Note: the PDK is modified. The flow below ran on IHP SG13G2 with a modified .lib file, in which the cells' delays, pin capacitances and power were randomly rescaled. The results are therefore not those of the original IHP SG13G2. The other PDK files (.lef, .gds, wire RC) are unchanged.

==> src/rtl/fetch_pc_unit_pkg.sv <==
`default_nettype none
// ============================================================================
//  Module   : fetch_pc_unit_pkg
//  Purpose  : Shared ISA constants and fetch-stage types for the front end.
//  Revision : 1.0  initial release
// ============================================================================
package fetch_pc_unit_pkg;

    localparam int c_PC_W = 12;

    // Instruction field positions
    localparam int c_OPCODE_MSB = 31;
    localparam int c_OPCODE_LSB = 27;
    localparam int c_TARGET_MSB = 26;
    localparam int c_IMM_MSB    = 16;

    localparam logic [4:0] c_OP_ADD  = 5'b00000;
    localparam logic [4:0] c_OP_J    = 5'b00001;
    localparam logic [4:0] c_OP_BNE  = 5'b00010;
    localparam logic [4:0] c_OP_JAL  = 5'b00011;
    localparam logic [4:0] c_OP_JR   = 5'b00100;
    localparam logic [4:0] c_OP_ADDI = 5'b00101;
    localparam logic [4:0] c_OP_BLT  = 5'b00110;
    localparam logic [4:0] c_OP_SW   = 5'b00111;
    localparam logic [4:0] c_OP_LW   = 5'b01000;
    localparam logic [4:0] c_OP_SETX = 5'b10101;
    localparam logic [4:0] c_OP_BEX  = 5'b10110;

    typedef enum logic [1:0] {
        SEL_SEQ    = 2'd0,
        SEL_TARGET = 2'd1,
        SEL_REG    = 2'd2,
        SEL_BRANCH = 2'd3
    } npc_sel_e;

    function automatic logic [31:0] sext_imm(input logic [c_IMM_MSB:0] imm);
        return {{(31 - c_IMM_MSB){imm[c_IMM_MSB]}}, imm};
    endfunction

    function automatic logic [4:0] get_opcode(input logic [31:0] instr);
        return instr[c_OPCODE_MSB:c_OPCODE_LSB];
    endfunction

endpackage
`default_nettype wire

==> src/rtl/fetch_pc_unit_next_pc_sel.sv <==
`default_nettype none
// ============================================================================
//  Module   : fetch_pc_unit_next_pc_sel
//  Purpose  : Taken detection, redirect target priority mux and branch adder.
//  Revision : 1.0  initial release
// ============================================================================
module fetch_pc_unit_next_pc_sel
    import fetch_pc_unit_pkg::*;
#(
    parameter int PC_W = c_PC_W
) (
    input  logic [PC_W-1:0] i_ex_pc,
    input  logic            i_ex_is_j,
    input  logic            i_ex_is_jal,
    input  logic            i_ex_is_jr,
    input  logic            i_ex_is_bne,
    input  logic            i_ex_is_blt,
    input  logic            i_ex_is_bex,
    input  logic [16:0]     i_ex_imm,
    input  logic [26:0]     i_ex_target,
    input  logic [31:0]     i_ex_rd_val,
    input  logic            i_cmp_ne,
    input  logic            i_cmp_lt,
    input  logic            i_rstatus_nz,
    output logic            o_taken,
    output logic [PC_W-1:0] o_target,
    output logic [PC_W-1:0] o_pc_plus1
);

    logic [31:0]     w_imm_ext;
    logic [PC_W-1:0] w_pc_plus1;
    logic [PC_W-1:0] w_branch_target;
    logic            w_bex_tk;
    logic            w_blt_tk;
    logic            w_bne_tk;
    npc_sel_e        w_sel;
    logic            w_unused;

    assign w_imm_ext       = sext_imm(i_ex_imm);
    assign w_pc_plus1      = i_ex_pc + PC_W'(1);
    assign w_branch_target = w_pc_plus1 + w_imm_ext[PC_W-1:0];

    assign w_bex_tk = i_ex_is_bex & i_rstatus_nz;
    assign w_blt_tk = i_ex_is_blt & i_cmp_lt;
    assign w_bne_tk = i_ex_is_bne & i_cmp_ne;

    // Illegal multi-type combinations still resolve deterministically
    always_comb begin
        w_sel = SEL_SEQ;
        if (w_bex_tk)
            w_sel = SEL_TARGET;
        else if (i_ex_is_jr)
            w_sel = SEL_REG;
        else if (i_ex_is_jal | i_ex_is_j)
            w_sel = SEL_TARGET;
        else if (w_blt_tk | w_bne_tk)
            w_sel = SEL_BRANCH;
    end

    always_comb begin
        o_target = '0;
        case (w_sel)
            SEL_TARGET: o_target = i_ex_target[PC_W-1:0];
            SEL_REG:    o_target = i_ex_rd_val[PC_W-1:0];
            SEL_BRANCH: o_target = w_branch_target;
            default:    o_target = '0;
        endcase
    end

    assign o_taken    = (w_sel != SEL_SEQ);
    assign o_pc_plus1 = w_pc_plus1;

    // Upper target/register/immediate bits beyond the PC width are ignored
    assign w_unused = ^{i_ex_target, i_ex_rd_val, w_imm_ext};

endmodule
`default_nettype wire

==> src/rtl/fetch_pc_unit.sv <==
`default_nettype none
// ============================================================================
//  Module   : fetch_pc_unit
//  Purpose  : Fetch stage: owns the PC, drives imem, redirects on taken CTI.
//  Revision : 1.0  initial release
// ============================================================================
module fetch_pc_unit
    import fetch_pc_unit_pkg::*;
#(
    parameter int              PC_W     = c_PC_W,
    parameter logic [PC_W-1:0] RESET_PC = '0
) (
    input  logic            clock,
    input  logic            reset,
    input  logic            stall,
    output logic [PC_W-1:0] imem_addr,
    input  logic [31:0]     imem_q,
    output logic [31:0]     if_instr,
    output logic [PC_W-1:0] if_pc,
    output logic            if_valid,
    output logic            flush,
    input  logic [PC_W-1:0] ex_pc,
    input  logic            ex_is_j,
    input  logic            ex_is_jal,
    input  logic            ex_is_jr,
    input  logic            ex_is_bne,
    input  logic            ex_is_blt,
    input  logic            ex_is_bex,
    input  logic [16:0]     ex_imm,
    input  logic [26:0]     ex_target,
    input  logic [31:0]     ex_rd_val,
    input  logic            cmp_ne,
    input  logic            cmp_lt,
    input  logic            rstatus_nz,
    output logic [31:0]     link_pc
);

    logic [PC_W-1:0] r_pc;
    logic [PC_W-1:0] r_fpc;
    logic            r_fvalid;
    logic            r_hold;
    logic [31:0]     r_hold_instr;

    logic            w_taken;
    logic [PC_W-1:0] w_target;
    logic [PC_W-1:0] w_pc_plus1;

    fetch_pc_unit_next_pc_sel #(
        .PC_W (PC_W)
    ) u_next_pc_sel (
        .i_ex_pc      (ex_pc),
        .i_ex_is_j    (ex_is_j),
        .i_ex_is_jal  (ex_is_jal),
        .i_ex_is_jr   (ex_is_jr),
        .i_ex_is_bne  (ex_is_bne),
        .i_ex_is_blt  (ex_is_blt),
        .i_ex_is_bex  (ex_is_bex),
        .i_ex_imm     (ex_imm),
        .i_ex_target  (ex_target),
        .i_ex_rd_val  (ex_rd_val),
        .i_cmp_ne     (cmp_ne),
        .i_cmp_lt     (cmp_lt),
        .i_rstatus_nz (rstatus_nz),
        .o_taken      (w_taken),
        .o_target     (w_target),
        .o_pc_plus1   (w_pc_plus1)
    );

    // Redirect beats stall; the word fetched from the old path is marked invalid
    always_ff @(posedge clock) begin
        if (reset) begin
            r_pc         <= RESET_PC;
            r_fpc        <= '0;
            r_fvalid     <= 1'b0;
            r_hold       <= 1'b0;
            r_hold_instr <= '0;
        end else if (w_taken) begin
            r_pc     <= w_target;
            r_fpc    <= r_pc;
            r_fvalid <= 1'b0;
            r_hold   <= 1'b0;
        end else if (stall) begin
            if (!r_hold) begin
                r_hold_instr <= imem_q;
                r_hold       <= 1'b1;
            end
        end else begin
            r_pc     <= r_pc + PC_W'(1);
            r_fpc    <= r_pc;
            r_fvalid <= 1'b1;
            r_hold   <= 1'b0;
        end
    end

    assign imem_addr = reset ? RESET_PC : r_pc;
    assign if_instr  = r_hold ? r_hold_instr : imem_q;
    assign if_pc     = r_fpc;
    assign if_valid  = r_fvalid & ~reset;
    assign flush     = w_taken & ~reset;
    assign link_pc   = {{(32 - PC_W){1'b0}}, w_pc_plus1};

endmodule
`default_nettype wire
==> config.mk <==
export PLATFORM = ihp-sg13g2
export DESIGN_NAME = fetch_pc_unit
export DESIGN_NICKNAME = d
export VERILOG_FILES = /design/src/rtl/fetch_pc_unit_pkg.sv /design/src/rtl/fetch_pc_unit_next_pc_sel.sv /design/src/rtl/fetch_pc_unit.sv
export SDC_FILE = /design/constraint.sdc
export NUM_CORES = 1
export LEC_CHECK = 0
export BUFFER_PORTS_ARGS = -buffer_cell sg13g2_buf_2
export CAP_MARGIN = 20
export CORE_MARGIN = 24
export CORE_UTILIZATION = 45
export DETAILED_ROUTE_END_ITERATION = 7
export LIB_FILES = /design/modified/sg13g2_stdcell_typ_1p20V_25C.lib
export PLACE_DENSITY_LB_ADDON = 0.05
export RECOVER_POWER = 100
export SLEW_MARGIN = 20
export SYNTH_ARGS = -nofsm -noshare
export SYNTH_HDL_FRONTEND = slang
export SYNTH_SLANG_ARGS = --single-unit
==> constraint.sdc <==
create_clock -name clock -period 1.27 [get_ports clock]
set_input_delay 0.254 -clock clock [delete_from_list [all_inputs] [get_ports clock]]
set_output_delay 0.254 -clock clock [all_outputs]
set_load 0.005 [all_outputs]
==> ihp-sg13g2_excerpts/config.mk <==
# Excerpt of ihp-sg13g2/config.mk
# A value set with ?= is a default, which the design's own settings replace.
export DONT_USE_CELLS += \
sg13g2_lgcp_1 \
sg13g2_sighold \
sg13g2_slgcp_1 \
sg13g2_dfrbp_2
export MIN_ROUTING_LAYER    ?= Metal2
export MAX_ROUTING_LAYER    ?= Metal5
==> ihp-sg13g2_excerpts/tech.lef <==
# Excerpt of ihp-sg13g2/lef/sg13g2_tech.lef
LAYER Metal1
  TYPE ROUTING ;
  DIRECTION HORIZONTAL ;
  PITCH 0.42 ;
  WIDTH 0.16 ;
END Metal1
LAYER Metal2
  TYPE ROUTING ;
  DIRECTION VERTICAL ;
  PITCH 0.48 ;
  WIDTH 0.20 ;
END Metal2
LAYER Metal3
  TYPE ROUTING ;
  DIRECTION HORIZONTAL ;
  PITCH 0.42 ;
  WIDTH 0.20 ;
END Metal3
LAYER Metal4
  TYPE ROUTING ;
  DIRECTION VERTICAL ;
  PITCH 0.48 ;
  WIDTH 0.20 ;
END Metal4
LAYER Metal5
  TYPE ROUTING ;
  DIRECTION HORIZONTAL ;
  PITCH 0.42 ;
  WIDTH 0.20 ;
END Metal5
# Excerpt of ihp-sg13g2/lef/sg13g2_stdcell.lef
SITE CoreSite
  CLASS CORE ;
  SIZE 0.48 BY 3.78 ;
END CoreSite
==> ihp-sg13g2_excerpts/setRC.tcl <==
# Excerpt of ihp-sg13g2/setRC.tcl
# Resistance in kohm and capacitance in pF, per um of wire. Final timing uses extracted values instead.
set_layer_rc -layer Metal2 -resistance 2.53519E-03 -capacitance 1.69121E-04
set_layer_rc -layer Metal3 -resistance 1.54329E-03 -capacitance 1.82832E-04
set_layer_rc -layer Metal4 -resistance 6.31424E-04 -capacitance 1.66454E-04
set_layer_rc -layer Metal5 -resistance 6.84051E-04 -capacitance 8.57431E-05
set_wire_rc -signal -resistance 2.07259E-03 -capacitance 1.73072E-04
set_wire_rc -clock -resistance 2.48603E-03 -capacitance 1.44812E-04
==> ihp-sg13g2_excerpts/modified/cells.lib <==
/* Modified .lib (not the original IHP SG13G2 values) */
/* An excerpt, not the whole library; the values are the modified ones that the flow read. It holds,
   for a selection of cell families, the type with the most instances after synthesis of the first
   run. Some cells of the worst setup path after synthesis of the first run are included. Delay
   tables are given for some arcs of that path, cut to the rows and columns near its slews and
   loads. Where several tables fit an arc's edges, the slowest sets its delay; tables that set no
   delay on this path are left out. Further tables are examples, with their first few index points
   only. Other cells, attributes and tables are omitted. */
/* /design/modified/sg13g2_stdcell_typ_1p20V_25C.lib (modified) */
library (sg13g2_stdcell_typ_1p20V_25C) {
  delay_model : table_lookup;
  capacitive_load_unit (1,pf);
  leakage_power_unit : "1pW";
  time_unit : "1ns";
  voltage_unit : "1V";
  nom_voltage : 1.2;
  power_lut_template (POWER_7x7ds1) {
    variable_1 : input_transition_time;
    variable_2 : total_output_net_capacitance;
  }
  lu_table_template (TIMING_DELAY_7x7ds1) {
    variable_1 : input_net_transition;
    variable_2 : total_output_net_capacitance;
  }
  power_lut_template (passive_POWER_7x1ds1) {
    variable_1 : input_transition_time;
  }
  cell (sg13g2_a221oi_1) {
    area : 14.5152;
    pin (Y) {
      direction : "output";
      function : "!((A1*A2)+(B1*B2)+C1)";
      timing () {
        related_pin : "A1";
        timing_sense : negative_unate;
        timing_type : combinational;
        when : "(A2 * !B1 * !B2 * !C1)";
        cell_fall (TIMING_DELAY_7x7ds1) {
          index_1 ("0.0186, 0.0966, 0.174");
          index_2 ("0.001, 0.0234, 0.039");
          values ( \
            "0.0343785, 0.101439, 0.145352", \
            "0.0585786, 0.12966, 0.173684", \
            "0.0748517, 0.155454, 0.20115" \
          );
        }
      }
    }
    pin (A1) {
      direction : "input";
      capacitance : 0.00338187;
    }
    pin (A2) {
      direction : "input";
      capacitance : 0.00342282;
    }
    pin (B1) {
      direction : "input";
      capacitance : 0.00333396;
    }
    pin (B2) {
      direction : "input";
      capacitance : 0.00344347;
    }
    pin (C1) {
      direction : "input";
      capacitance : 0.00325573;
    }
  }
  cell (sg13g2_a22oi_1) {
    area : 10.8486;
    cell_leakage_power : 155.529;
    pin (Y) {
      direction : "output";
      function : "!((A1*A2)+(B1*B2))";
      internal_power () {
        related_pin : "B2";
        rise_power (POWER_7x7ds1) {
          index_1 ("0.0186, 0.0966");
          index_2 ("0.001, 0.0234");
          values ( \
            "0.00408461, 0.00447031", \
            "0.00366661, 0.00411339" \
          );
        }
      }
    }
    pin (A1) {
      direction : "input";
      capacitance : 0.00353812;
    }
    pin (A2) {
      direction : "input";
      capacitance : 0.00352909;
    }
    pin (B1) {
      direction : "input";
      capacitance : 0.00346317;
    }
    pin (B2) {
      direction : "input";
      capacitance : 0.00343754;
    }
  }
  cell (sg13g2_and2_1) {
    area : 9.072;
    cell_leakage_power : 130.73;
    pin (X) {
      direction : "output";
      function : "(A*B)";
    }
    pin (A) {
      direction : "input";
      capacitance : 0.00289852;
    }
    pin (B) {
      direction : "input";
      capacitance : 0.00289118;
    }
  }
  cell (sg13g2_and4_1) {
    area : 14.5152;
    pin (X) {
      direction : "output";
      function : "(A*B*C*D)";
      timing () {
        related_pin : "A";
        timing_sense : positive_unate;
        timing_type : combinational;
        cell_rise (TIMING_DELAY_7x7ds1) {
          index_1 ("0.174, 0.3294");
          index_2 ("0.001, 0.0234");
          values ( \
            "0.129687, 0.194729", \
            "0.158244, 0.224837" \
          );
        }
      }
    }
    pin (A) {
      direction : "input";
      capacitance : 0.00270154;
    }
    pin (B) {
      direction : "input";
      capacitance : 0.0028452;
    }
    pin (C) {
      direction : "input";
      capacitance : 0.00283996;
    }
    pin (D) {
      direction : "input";
      capacitance : 0.00284903;
    }
  }
  cell (sg13g2_buf_1) {
    area : 7.2576;
    cell_leakage_power : 84.9441;
    pin (X) {
      direction : "output";
      function : "A";
    }
    pin (A) {
      direction : "input";
      capacitance : 0.00226339;
    }
  }
  cell (sg13g2_buf_2) {
    area : 9.072;
    pin (X) {
      direction : "output";
      function : "A";
      timing () {
        related_pin : "A";
        timing_sense : positive_unate;
        timing_type : combinational;
        cell_rise (TIMING_DELAY_7x7ds1) {
          index_1 ("0.0186, 0.0966");
          index_2 ("0.001, 0.0468");
          values ( \
            "0.0330803, 0.0744592", \
            "0.05517, 0.0971866" \
          );
        }
      }
    }
    pin (A) {
      direction : "input";
      capacitance : 0.00261926;
    }
  }
  cell (sg13g2_dfrbpq_1) {
    area : 48.9888;
    cell_leakage_power : 571.778;
    pin (Q) {
      direction : "output";
      function : "IQ";
      timing () {
        related_pin : "CLK";
        timing_sense : non_unate;
        timing_type : rising_edge;
        cell_rise (TIMING_DELAY_7x7ds1) {
          index_1 ("0.0186, 0.0966");
          index_2 ("0.001, 0.0234, 0.039");
          values ( \
            "0.0953503, 0.135149, 0.161572", \
            "0.118269, 0.158418, 0.184912" \
          );
        }
      }
    }
    pin (CLK) {
      direction : "input";
      capacitance : 0.00312974;
      internal_power () {
        rise_power (passive_POWER_7x1ds1) {
          index_1 ("0.0186, 0.0966, 0.174");
          values ( \
            "0.00872697, 0.0084218, 0.00844265" \
          );
        }
      }
    }
    pin (D) {
      direction : "input";
      capacitance : 0.00160417;
    }
    pin (RESET_B) {
      direction : "input";
      capacitance : 0.00574793;
    }
    ff (IQ,IQN) {
      clear : "RESET_B'";
      clocked_on : "CLK";
      next_state : "D";
    }
  }
  cell (sg13g2_inv_1) {
    area : 5.4432;
    cell_leakage_power : 56.7029;
    pin (Y) {
      direction : "output";
      function : "!(A)";
      timing () {
        related_pin : "A";
        timing_sense : negative_unate;
        timing_type : combinational;
        cell_rise (TIMING_DELAY_7x7ds1) {
          index_1 ("0.0186, 0.0966, 0.174");
          index_2 ("0.001, 0.0234");
          values ( \
            "0.0183026, 0.0755582", \
            "0.0354517, 0.113367", \
            "0.0440188, 0.143317" \
          );
        }
      }
    }
    pin (A) {
      direction : "input";
      capacitance : 0.00237998;
    }
  }
  cell (sg13g2_mux2_1) {
    area : 18.144;
    cell_leakage_power : 273.436;
    pin (X) {
      direction : "output";
      function : "(!S*A0)+(S*A1)";
      timing () {
        related_pin : "A0";
        timing_sense : positive_unate;
        timing_type : combinational;
        cell_rise (TIMING_DELAY_7x7ds1) {
          index_1 ("0.0186, 0.0966");
          index_2 ("0.001, 0.0234");
          values ( \
            "0.0466575, 0.0883638", \
            "0.0676308, 0.109534" \
          );
        }
      }
      internal_power () {
        related_pin : "S";
        rise_power (POWER_7x7ds1) {
          index_1 ("0.0186, 0.0966");
          index_2 ("0.001, 0.0234");
          values ( \
            "0.0106198, 0.0110651", \
            "0.010513, 0.0109357" \
          );
        }
      }
    }
    pin (A0) {
      direction : "input";
      capacitance : 0.00216883;
    }
    pin (A1) {
      direction : "input";
      capacitance : 0.00225;
    }
    pin (S) {
      direction : "input";
      capacitance : 0.00393924;
    }
  }
  cell (sg13g2_nand2_1) {
    area : 7.2576;
    cell_leakage_power : 96.6823;
    pin (Y) {
      direction : "output";
      function : "!(A*B)";
    }
    pin (A) {
      direction : "input";
      capacitance : 0.00308795;
    }
    pin (B) {
      direction : "input";
      capacitance : 0.00318659;
    }
  }
  cell (sg13g2_nand4_1) {
    area : 10.8864;
    pin (Y) {
      direction : "output";
      function : "!(A*B*C*D)";
      timing () {
        related_pin : "D";
        timing_sense : negative_unate;
        timing_type : combinational;
        cell_fall (TIMING_DELAY_7x7ds1) {
          index_1 ("0.0186, 0.0966, 0.174");
          index_2 ("0.001, 0.0234, 0.039");
          values ( \
            "0.0522625, 0.164361, 0.241567", \
            "0.0685402, 0.182691, 0.260124", \
            "0.079695, 0.197465, 0.275237" \
          );
        }
      }
    }
    pin (A) {
      direction : "input";
      capacitance : 0.003072;
    }
    pin (B) {
      direction : "input";
      capacitance : 0.00322106;
    }
    pin (C) {
      direction : "input";
      capacitance : 0.0032411;
    }
    pin (D) {
      direction : "input";
      capacitance : 0.00320929;
    }
  }
  cell (sg13g2_nor2_1) {
    area : 7.2576;
    cell_leakage_power : 92.0451;
    pin (Y) {
      direction : "output";
      function : "!(A+B)";
      timing () {
        related_pin : "A";
        timing_sense : negative_unate;
        timing_type : combinational;
        cell_rise (TIMING_DELAY_7x7ds1) {
          index_1 ("0.0186, 0.0966, 0.174");
          index_2 ("0.001, 0.0234, 0.039");
          values ( \
            "0.0268467, 0.110667, 0.168125", \
            "0.0419908, 0.130586, 0.188237", \
            "0.0502195, 0.147965, 0.206353" \
          );
        }
      }
    }
    pin (A) {
      direction : "input";
      capacitance : 0.00237173;
    }
    pin (B) {
      direction : "input";
      capacitance : 0.00227687;
    }
  }
  cell (sg13g2_o21ai_1) {
    area : 9.072;
    cell_leakage_power : 132.972;
    pin (Y) {
      direction : "output";
      function : "!((A1+A2)*B1)";
      timing () {
        related_pin : "A1";
        timing_sense : negative_unate;
        timing_type : combinational;
        cell_rise (TIMING_DELAY_7x7ds1) {
          index_1 ("0.0186, 0.0966");
          index_2 ("0.001, 0.0234, 0.039");
          values ( \
            "0.0414417, 0.138649, 0.20521", \
            "0.0591159, 0.15874, 0.225477" \
          );
        }
      }
    }
    pin (A1) {
      direction : "input";
      capacitance : 0.0034727;
    }
    pin (A2) {
      direction : "input";
      capacitance : 0.00344082;
    }
    pin (B1) {
      direction : "input";
      capacitance : 0.00330592;
    }
  }
  cell (sg13g2_or2_1) {
    area : 9.072;
    cell_leakage_power : 110.299;
    pin (X) {
      direction : "output";
      function : "(A+B)";
    }
    pin (A) {
      direction : "input";
      capacitance : 0.00274031;
    }
    pin (B) {
      direction : "input";
      capacitance : 0.0025498;
    }
  }
  cell (sg13g2_or3_1) {
    area : 12.7008;
    pin (X) {
      direction : "output";
      function : "(A+B+C)";
      timing () {
        related_pin : "B";
        timing_sense : positive_unate;
        timing_type : combinational;
        cell_rise (TIMING_DELAY_7x7ds1) {
          index_1 ("0.0186, 0.0966, 0.174");
          index_2 ("0.001, 0.0234, 0.039");
          values ( \
            "0.0328283, 0.0681861, 0.0912469", \
            "0.0534479, 0.0891359, 0.112212", \
            "0.0670588, 0.103425, 0.126479" \
          );
        }
      }
    }
    pin (A) {
      direction : "input";
      capacitance : 0.0028796;
    }
    pin (B) {
      direction : "input";
      capacitance : 0.00280567;
    }
    pin (C) {
      direction : "input";
      capacitance : 0.00266742;
    }
  }
  cell (sg13g2_tiehi) {
    area : 7.2576;
    cell_leakage_power : 76.0666;
    pin (L_HI) {
      direction : "output";
      function : "1";
    }
  }
  cell (sg13g2_xnor2_1) {
    area : 14.5152;
    cell_leakage_power : 149.971;
    pin (Y) {
      direction : "output";
      function : "!(A^B)";
      timing () {
        related_pin : "A";
        timing_sense : non_unate;
        timing_type : combinational;
        cell_rise (TIMING_DELAY_7x7ds1) {
          index_1 ("0.0186, 0.0966, 0.174");
          index_2 ("0.001, 0.0234");
          values ( \
            "0.0473246, 0.162181", \
            "0.0712859, 0.190167", \
            "0.0861711, 0.214339" \
          );
        }
      }
    }
    pin (A) {
      direction : "input";
      capacitance : 0.00640884;
    }
    pin (B) {
      direction : "input";
      capacitance : 0.00580067;
    }
  }
}
The following results are with the modified .lib, not the original.
**Use of the excerpt's cells after synthesis of the first run**

Instances and area:

| library cell | count | area (µm²) |
|---|---|---|
| inv_1 | 60 | 326.6 |
| dfrbpq_1 | 58 | 2,841.4 |
| buf_1 | 56 | 406.4 |
| a22oi_1 | 55 | 596.7 |
| nor2_1 | 40 | 290.3 |
| mux2_1 | 36 | 653.2 |
| nand2_1 | 33 | 239.5 |
| xnor2_1 | 26 | 377.4 |
| o21ai_1 | 25 | 226.8 |
| a221oi_1 | 11 | 159.7 |
| nand4_1 | 9 | 98.0 |
| and2_1 | 7 | 63.5 |
| or2_1 | 7 | 63.5 |
| buf_2 | 3 | 27.2 |
| and4_1 | 2 | 29.0 |
| or3_1 | 2 | 25.4 |
| tiehi | 1 | 7.3 |
| other types (14) | 105 | 1,114.0 |
| all cells | 536 | 7,545.8 |

**Cell delays on the worst setup path before layout of the first run**

OpenSTA, ideal clock, no wires.

- Path type: input to register
- Input arrival: 0.2540 ns

Arc by arc:

| library cell | timing arc | transitions | slew at the input (ns) | load (pF) | cell delay (ns) |
|---|---|---|---|---|---|
| buf_4 | A->X | fall->fall | 0.0000 | 0.0309 | 0.0438 |
| and2_1 | A->X | fall->fall | 0.0222 | 0.0091 | 0.0602 |
| a221oi_1 | A2->Y | fall->rise | 0.0299 | 0.0027 | 0.0924 |
| buf_2 | A->X | rise->rise | 0.0693 | 0.0184 | 0.0633 |
| a21o_1 | A1->X | rise->rise | 0.0297 | 0.0067 | 0.0696 |
| nand4_1 | D->Y | rise->fall | 0.0287 | 0.0098 | 0.0985 |
| a21oi_1 | A2->Y | fall->rise | 0.0913 | 0.0069 | 0.0785 |
| a221oi_1 | A1->Y | rise->fall | 0.0595 | 0.0034 | 0.0544 |
| a221oi_1 | A2->Y | fall->rise | 0.0490 | 0.0165 | 0.1804 |
| and4_1 | A->X | rise->rise | 0.1827 | 0.0028 | 0.1366 |
| or3_1 | B->X | rise->rise | 0.0321 | 0.0016 | 0.0373 |

- Arrival time: 1.1690 ns
- Data required time: 1.2013 ns
- Path slack: 0.0323 ns

The following results are with the modified .lib, not the original.
==> results of run 1 <==
==> cell usage after synthesis, drive strengths merged <==
cell / n
or2: 7
tielo: 1
a221oi: 11
buf: 64
xor2: 10
inv: 60
or3: 2
nand2: 33
and4: 2
tiehi: 1
nor2: 40
nor2b: 13
dfrbpq: 58
a21o: 9
nand4: 9
nand3b: 1
nor4: 3
o21ai: 25
nand3: 10
mux2: 36
nor3: 8
a22oi: 55
nand2b: 7
and2: 8
xnor2: 26
a21oi: 37
==> worst max-delay path, cell delays in order <==
cell and delay [ns]:
buf_2 0.05, nand3_1 0.09, nor4_2 0.12, buf_1 0.07, nand4_1 0.10, xor2_1 0.15
inv_1 0.05, buf_2 0.05
==> cell families (layout without fill, tap and decap cells) <==
family / Yosys count / after routing / share of synthesized area [%]
simple gates: 143 / 143 / 16.2
compound gates: 137 / 137 / 19.0
buf+inv: 124 / 295 / 11.4
flops: 58 / 58 / 37.7
xor+xnor: 36 / 36 / 6.92
mux: 36 / 36 / 8.66
other cells: 2 / 78 / 0.192
==> metal layers <==
layer	routed length, µm	track usage (%)	vias up	share of wire, %
Metal2	10200	20.2	1892	53
Metal4	247	0	0	1.3
Metal3	8770	13.2	56	46
Metal1	-	-	2263	-
Metal5	0	0	-	0
==> registers in the layout (all words and copies together) (netlist names) <==
signal	count
r_pc	12
if_pc	12
r_fvalid	1
r_hold	1
r_hold_instr	32
==> power by group <==
group	switching [mW]	total, mW	internal [mW]
combinational	0.378	0.761	0.382
sequential	0.0366	2.07	2.03
clock	0.560	1.91	1.35
total	0.975	4.74	3.76
==> area by class of cell <==
class	instances	area share, %
sequential	58	29.1
multi-input combinational	352	39.3
clock buffer	23	4.91
timing repair buffer	212	17.6
inverter	60	3.35
tie	78	5.80
==> through the flow <==
stage | util (%) | instance area [µm²] | setup WS [ns] | power [mW] | std cells
finish | 60.6 | 9760 | 0.0868 | 4.74 | 783
detailed placement | 58.4 | 9410 | 0.00318 | 2.86 | 760
CTS | 61.4 | 9890 | 0.0713 | 4.81 | 783
global placement | 58.4 | 9410 | 0.0164 | 2.85 | 760
global route | 60.6 | 9760 | 0.00623 | 4.95 | 783
floorplan | - | 8100 | 0.0323 | 2.55 | 612
==> final timing paths <==
kind	slack (ns)	end	cells after the start	from
setup / recovery	0.09	link_pc[11]	8	ex_pc[2]
hold / removal	0.17	r_fvalid$_SDFFE_PP0N_	2	r_fvalid$_SDFFE_PP0N_
setup reg to reg	0.20	r_pc[11]$_SDFFE_PP0P_	9	r_pc[1]$_SDFFE_PP0P_
hold reg to reg	0.17	r_fvalid$_SDFFE_PP0N_	2	r_fvalid$_SDFFE_PP0N_
==> impl_metrics.toml, run 1 <==
[clock_network]
cts_tree = "done"
clk_pin_slew_worst_paths_ns = 0.02
cts_setup_buffers = 0
post_cts_resized = 0
clk_latency_ns = 0.18
cts_buffer_depth = 2
numClockSinks = 58
htree_levels = 4
holdBufCountCts = 0
cts_root_buf = "buf_4"
cts-buffers-inserted = 17

[layout]
syn_to_final_growth_pct = 29.3
ff_latch_area_mm2 = 0.00284
multi_input_area_mm2 = 0.00383
nFillCells = 958
mostFrequentLayoutCell = "buf_1"
fin_nets = 911
diodes = 0
drive_gt1_share_pct = 15.3
final_cell_mix = "buf_1, buf_2, inv_1"

[placed_design]
gp_congestion = 0.581
dp_hpwl_mm = 16.5
io_buffers = 161

[power]
leakage_nw = 523
ir_drop_v = 0.00712
power_density_mw_per_mm2 = 486

[worst_setup_path]
worst-path-max-fanout = 7
cp-end-kind = "primary output"
crit_type = "in -> out"
worstSetupStartpointType = "input pin"
crit_required_ns = 1.02
cp_data_arrival_time_ns = 0.93

[timing]
holdWs_ns = 0.174
max-slew-margin-rel_pct = 90.3
rsz0062_at_grt = "false"
fmax_ghz = 0.845
hold_violations = 0
tightest_slew_ns = 0.242
drv_fanout = 1
min_period_ns = 1.18
fin_crit_sh_pct = 93.2
fin_skew_ns = 0.00526
fin_setup_tns_ns = 0
setup_viol = 0
drv_slew = 0

[floorplanning]
rows = 33
die-height_um = 178
die_area_mm2 = 0.0315
coreArea_mm2 = 0.0161
die_x_um = 178
ios = 222
start_util_pct = 46.9
nWellTaps = 0

[yosys]
synthCells = 536
synth.avg_cell_area_um2 = 14.1
synth_area_leaders = "dfrbpq_1, mux2_1, a22oi_1"
ys_seq_area_share_pct = 37.7
ys_ff_latch = 58
synth_top_area_share_pct = 37.7
synth.distinct_cells = 31
yosysWarningCount = 1
netlist_area_mm2 = 0.00755
yosys.area.top_type = "dfrbpq_1"

[grt]
antenna_found_initial = 0
track_usage_pct = 8.14
grt_pass1_wl_mm = 28.9
grt_max_degree = 17
first_global_vias = 4352
gr-total-overflow = 0

[run_status]
status = "finished with violations"
violations = "max-fanout violations"

[drt]
drc = 0
wl_mm = 19.3
vias_per_cell = 5.38
routedWlPerCell_um = 24.6
dr.pass1.iters = 4
num_vias = 4211
initialDrtViolationCount = 215
ant_nets = 0

[worst_hold_path]
hold_path.class = "reg -> reg"

[flow_run]
max_cap_viol_count = 0
Power figures use the tool's default switching activity.
==> inputs of run 2 (changes only) <==
--- a/config.mk
+++ b/config.mk
@@ -5,14 +5,14 @@
 export SDC_FILE = /design/constraint.sdc
 export NUM_CORES = 1
 export LEC_CHECK = 0
+export ABC_AREA = 1
 export BUFFER_PORTS_ARGS = -buffer_cell sg13g2_buf_2
 export CAP_MARGIN = 20
 export CORE_MARGIN = 24
-export CORE_UTILIZATION = 45
+export CORE_UTILIZATION = 43
 export DETAILED_ROUTE_END_ITERATION = 7
 export LIB_FILES = /design/modified/sg13g2_stdcell_typ_1p20V_25C.lib
 export PLACE_DENSITY_LB_ADDON = 0.05
-export RECOVER_POWER = 100
 export SLEW_MARGIN = 20
 export SYNTH_ARGS = -nofsm -noshare
 export SYNTH_HDL_FRONTEND = slang
The following results are with the modified .lib, not the original.
==> run 2 against run 1 <==
The flow still finishes with violations (max-fanout violations); global-route usage fell by 0.54 points; critical path type unchanged; highest routed layer unchanged; maximum frequency shrank 5.8%; first-iteration DRC count decreased by 20%; clock-buffer cell count unchanged; sequential power hardly changed; critical path depth is 2 higher; die area shrank 4.0%.
==> impl_metrics.toml, run 2 <==
[yosys]
yosys.area.top_type = "dfrbpq_1"
synth_area_leaders = "dfrbpq_1, nor2_1, nand2_1"
ys_ff_latch = 58
synth.avg_cell_area_um2 = 12.4
synth_commonest_cells = "nor2_1, inv_1, nand2_1"
synth_most_common_cell = "nor2_1"
synth-main-ff-cell = "dfrbpq_1"
synthCells = 551
yosysWarningCount = 1
synth.distinct_cells = 29
netlist_area_mm2 = 0.00682
ys_seq_area_share_pct = 41.7
synth_top_area_share_pct = 41.7

[placed_design]
pre_cts_slack_ns = -0.00993
io_buffers = 161
gp_congestion = 0.578
dp_hpwl_mm = 14.8
dpl-instance-area_mm2 = 0.00882

[worst_hold_path]
whs_endpoint = "r_fvalid$_SDFFE_PP0N_"
hp-start = "stall"
hold_depth = 2
hold_path.class = "in -> reg"

[grt]
first_global_vias = 4167
track_usage_pct = 7.60
gr-total-overflow = 0
antenna_found_initial = 0
grt_max_degree = 17
grt_pass1_wl_mm = 26.3

[power]
leakage_nw = 490
ir_drop_v = 0.0217
power_density_mw_per_mm2 = 490

[layout]
fin_nets = 939
diodes = 0
multi_input_area_mm2 = 0.00325
regMostFlops = "r_hold_instr"
largest_reg_flops = 32
finish.utilization_pct = 61.5
ff_latch_area_mm2 = 0.00284
syn_to_final_growth_pct = 37.1
mostFrequentLayoutCell = "buf_2"
drive_gt1_share_pct = 26.1
final_cell_mix = "buf_2, nor2_1, inv_1"
fin_area_mm2 = 0.00935
nFillCells = 897

[timing]
drv_slew = 0
fin_crit_sh_pct = 98.9
setup_viol = 0
setup_slack_ns = 0.0138
fmax_ghz = 0.796
max-slew-margin-rel_pct = 93.7
tightest_slew_ns = 0.158
min_period_ns = 1.26
hold_violations = 0
fin_skew_ns = 0.00513
drv_fanout = 1
fin_setup_tns_ns = 0

[floorplanning]
die_x_um = 174
ios = 222
coreArea_mm2 = 0.0152
rows = 32
nWellTaps = 0
die-height_um = 174
start_util_pct = 44.8
die_area_mm2 = 0.0303

[worst_setup_path]
crit_required_ns = 1.02
crit_buf_inv = 3
worstSetupStartpointType = "input pin"
cp-end-kind = "primary output"
crit_chain = "buf_2 -> nand3_1 -> nor2b_2 -> nand2_2 -> nor2_2 -> and2_2 -> and3_2 -> buf_1 -> xor2_1 -> buf_2"
crit_cells = 10
crit_type = "in -> out"
reg2reg_slack_ns = 0.14
cp_data_arrival_time_ns = 1.00
path_delay_family = "simple AND/OR/NAND/NOR gates"
cpPeakStageDelay_ns = 0.16
r2r_end = "r_pc[11]$_SDFFE_PP0P_"
crit_top_cell = "buf_2"
slowest_stage = "xor2_1"
worst-path-max-fanout = 6
reg2reg_from = "r_pc[0]$_SDFFE_PP0P_"
rr_worst_depth = 19

[drt]
routedWlPerCell_um = 21.3
num_vias = 3948
wl_mm = 17.3
drc = 0
vias_per_cell = 4.87
initialDrtViolationCount = 173
dr.pass1.iters = 4
ant_nets = 0

[clock_network]
cts_tree = "done"
holdBufCountCts = 0
htree_levels = 4
numClockSinks = 58
cts_root_buf = "buf_4"
clk_latency_ns = 0.18
cts-buffers-inserted = 17
clk_pin_slew_worst_paths_ns = 0.02
cts_buffer_depth = 2

[flow_run]
max_cap_viol_count = 0

[run_status]
status = "finished with violations"
violations = "max-fanout violations"
## run 2: cell types whose count changed after synthesis, moves of 8 or more
| cell | delta |
|---|---|
| nand4_1 | -9 |
| o21ai_1 | +30 |
| a21oi_1 | +10 |
| inv_1 | +12 |
| a22oi_1 | -45 |
| nor2_1 | +60 |
| xnor2_1 | -22 |
| a21o_1 | -9 |
| nand2_1 | +38 |
| nor3_1 | +11 |
| mux2_1 | -36 |
| buf_1 | -12 |
| xor2_1 | -8 |
## run 2: cell families after synthesis
family / after synthesis / synth area share [%]
other cells: 2 / 0.213
buf+inv: 117 / 10.6
simple gates: 249 / 29.6
compound gates: 119 / 16.6
flops: 58 / 41.7
xor+xnor: 6 / 1.28
## run 2: timing repair
action / CTS / global route
gates resized for setup: 0 / 1
setup buffers: 0 / 7
setup endpoints to repair: 0 / 2
## run 2: area by class of cell
type / instances / share of cell area (%)
sequential: 58 / 30.4
tie: 78 / 6.05
multi-input combinational: 374 / 34.7
clock buffer: 23 / 5.12
inverter: 73 / 4.31
timing repair buffer: 205 / 19.4
## run 2: metrics by stage
stage	hold WS, ns	std cells	power (mW)
floorplan	0.163	627	2.38
global placement	0.165	781	2.66
detailed placement	0.166	781	2.67
CTS	0.158	804	4.61
global route	0.143	811	4.78
finish	0.162	811	4.58
## run 2: power breakdown
group	internal, mW	switching, mW	total [mW]
combinational	0.313	0.310	0.623
clock	1.35	0.561	1.91
sequential	2.03	0.0192	2.05
## run 2: per-layer routing
| layer | vias to the layer above | wire length [µm] | GRT usage [%] |
|---|---|---|---|
| Metal1 | 2228 | - | - |
| Metal2 | 1678 | 9410 | 18.9 |
| Metal3 | 42 | 7660 | 12.2 |
| Metal4 | 0 | 231 | 0 |
| Metal5 | - | 0 | 0 |
## run 2: worst max path at each step
stage | from | end | slack, ns
CTS | ex_pc[1] | link_pc[11] | 0.05
global placement | ex_pc[1] | r_pc[11]$_SDFFE_PP0P_ | 0.03
global route | ex_pc[0] | link_pc[9] | -0.03
finish | ex_pc[0] | link_pc[9] | 0.01
detailed placement | ex_pc[1] | r_pc[11]$_SDFFE_PP0P_ | -0.01
floorplan | ex_pc[2] | r_pc[11]$_SDFFE_PP0P_ | 0.13
==> inputs of run 3 (changes only) <==
--- a/config.mk
+++ b/config.mk
@@ -8,12 +8,15 @@
 export ABC_AREA = 1
 export BUFFER_PORTS_ARGS = -buffer_cell sg13g2_buf_2
 export CAP_MARGIN = 20
+export CORE_ASPECT_RATIO = 0.75
 export CORE_MARGIN = 24
-export CORE_UTILIZATION = 43
+export CORE_UTILIZATION = 44
 export DETAILED_ROUTE_END_ITERATION = 7
 export LIB_FILES = /design/modified/sg13g2_stdcell_typ_1p20V_25C.lib
 export PLACE_DENSITY_LB_ADDON = 0.05
+export SETUP_SLACK_MARGIN = 0.4
 export SLEW_MARGIN = 20
 export SYNTH_ARGS = -nofsm -noshare
 export SYNTH_HDL_FRONTEND = slang
+export SYNTH_HIERARCHICAL = 1
 export SYNTH_SLANG_ARGS = --single-unit
The following results are with the modified .lib, not the original.
==> run 3 against run 2 <==
The run ends with max-fanout violations, negative setup slack unresolved; combinational power up 50%; sequential cell count unchanged; sequential share of layout area down 6.4 points; clock skew up 0.0030 ns; hold slack better by 0.0043 ns; non-clock buffer count up 137; cell count up 22%; largest power group is now the clock network; highest routed layer unchanged.
==> impl_metrics.toml, run 3 <==
[run_status]
status = "finished with violations"
violations = "max-fanout violations, negative setup slack"

[worst_setup_path]
cp-end-kind = "register"
crit_type = "in -> reg"
worst-path-max-fanout = 3
worstSetupStartpointType = "input pin"
cp_data_arrival_time_ns = 1.36
crit_required_ns = 1.35

[worst_hold_path]
hold_path.class = "reg -> reg"

[power]
power_density_mw_per_mm2 = 527
leakage_nw = 375
ir_drop_v = 0.00684

[timing]
fmax_ghz = 0.784
max-slew-margin-rel_pct = 93.5
hold_violations = 0
fin_crit_sh_pct = 100
min_period_ns = 1.28
drv_fanout = 1
rsz0062_at_grt = "true"
tightest_slew_ns = 0.163
drv_slew = 0
fin_setup_tns_ns = -0.00516
setup_viol = 1
holdWs_ns = 0.166
fin_skew_ns = 0.00815
setup_slack_ns = -0.00516

[layout]
fin_nets = 1121
largest_reg_flops = 32
drive_gt1_share_pct = 31.8
syn_to_final_growth_pct = 61.2
final_cell_mix = "buf_2, buf_1, inv_1"
mostFrequentLayoutCell = "buf_2"
regMostFlops = "r_hold_instr"
diodes = 0

[drt]
initialDrtViolationCount = 319
wl_mm = 21.8
routedWlPerCell_um = 22.0
dr.pass1.iters = 4
drc = 0
vias_per_cell = 4.91
num_vias = 4877
ant_nets = 0

[flow_run]
max_cap_viol_count = 0

[clock_network]
clk_latency_ns = 0.16
clk_pin_slew_worst_paths_ns = 0.01
cts_root_buf = "buf_8"
cts_buffer_depth = 2
htree_levels = 4
cts_tree = "done"
cts-buffers-inserted = 17
numClockSinks = 58

[yosys]
synth.avg_cell_area_um2 = 12.2
synth-main-ff-cell = "dfrbpq_1"
ys_ff_latch = 58
synth.distinct_cells = 28
yosys.area.top_type = "dfrbpq_1"
synth_commonest_cells = "inv_1, nor2_1, nand2_1"
yosysWarningCount = 4
synthCells = 599
synth_area_leaders = "dfrbpq_1, inv_1, nor2_1"
netlist_area_mm2 = 0.00734
synth_most_common_cell = "inv_1"
ys_seq_area_share_pct = 38.7
synth_top_area_share_pct = 38.7

[floorplanning]
die-height_um = 160
nWellTaps = 0
die_area_mm2 = 0.0315
die_x_um = 197
rows = 28
ios = 222
start_util_pct = 46.6
coreArea_mm2 = 0.0157

[grt]
track_usage_pct = 8.90
first_global_vias = 4938
antenna_found_initial = 0
grt_pass1_wl_mm = 32.5
grt_max_degree = 17
gr-total-overflow = 0

[placed_design]
dp_hpwl_mm = 16.8
gp_congestion = 0.556
io_buffers = 161
pre_cts_slack_ns = -0.143
run 3: routing by layer:
layer / wire length [µm] / track usage, %
Metal3: 8630 / 12.9
Metal4: 661 / 0.0557
Metal2: 12500 / 23.8
Metal5: 0 / 0
run 3: final cells by class:
| type | count | area (µm²) |
|---|---|---|
| multi-input cells | 380 | 3690 |
| repair buffers | 342 | 3210 |
| fillers | 740 | 3920 |
| clock buffers | 23 | 836 |
| tie cells | 78 | 566 |
| flip-flops and latches | 58 | 2840 |
| inverters | 112 | 677 |
run 3: power by group:
part,internal [mW],switching [mW]
Clock,2.48,0.746
Combinational,0.514,0.419
Sequential,2.04,0.0310
Total,5.03,1.20
run 3: worst paths after layout:
kind | depth (start not counted) | endpoint | slack [ns] | start
setup / recovery | 27 | r_pc[4]$_SDFFE_PP0P_ | -0.005 | ex_pc[2]
hold / removal | 2 | if_pc[11]$_SDFFE_PP0P_ | 0.17 | if_pc[11]$_SDFFE_PP0P_
setup reg to reg | 9 | r_pc[10]$_SDFFE_PP0P_ | 0.39 | r_pc[2]$_SDFFE_PP0P_
hold reg to reg | 2 | if_pc[11]$_SDFFE_PP0P_ | 0.17 | if_pc[11]$_SDFFE_PP0P_
run 3: stage by stage:
stage,std cells,util (%),total power [mW],area (µm²)
CTS,965,71.2,6.18,11200
finish,993,75.1,6.23,11800
global placement,893,62.1,2.82,9780
global route,993,75.1,6.45,11800
floorplan,675,-,2.47,7900
detailed placement,893,62.1,2.84,9780
run 3: critical path: stages:
cell	delay (ns)
buf_16	0.03
nand3_1	0.08
nor2b_2	0.06
buf_1	0.04
buf_2	0.04
xnor2_1	0.08
inv_1	0.05
nor2_2	0.04
nor2_2	0.02
buf_1	0.04
buf_1	0.03
buf_1	0.04
buf_1	0.04
buf_2	0.04
buf_1	0.04
buf_1	0.04
buf_1	0.04
buf_2	0.04
buf_2	0.04
buf_1	0.03
buf_1	0.03
nand2b_1	0.05
nand2b_1	0.02
o21ai_1	0.03
nor2b_2	0.05
a21oi_1	0.05
a21oi_1	0.04
run 3: cells by family after synthesis:
logic type	after synthesis	share of synthesized area, %
xor+xnor	11	2.18
other cells	2	0.198
flops	58	38.7
simple gates	224	24.8
compound gates	145	20.9
buf+inv	159	13.3
run 3: repair_timing:
item	4_1_cts	5_1_grt
resized for setup	50	82
endpoints found under the setup margin	60	70
pin swaps	18	40
setup buffers	49	28
hold endpoints to repair	0	0
hold buffers	0	0
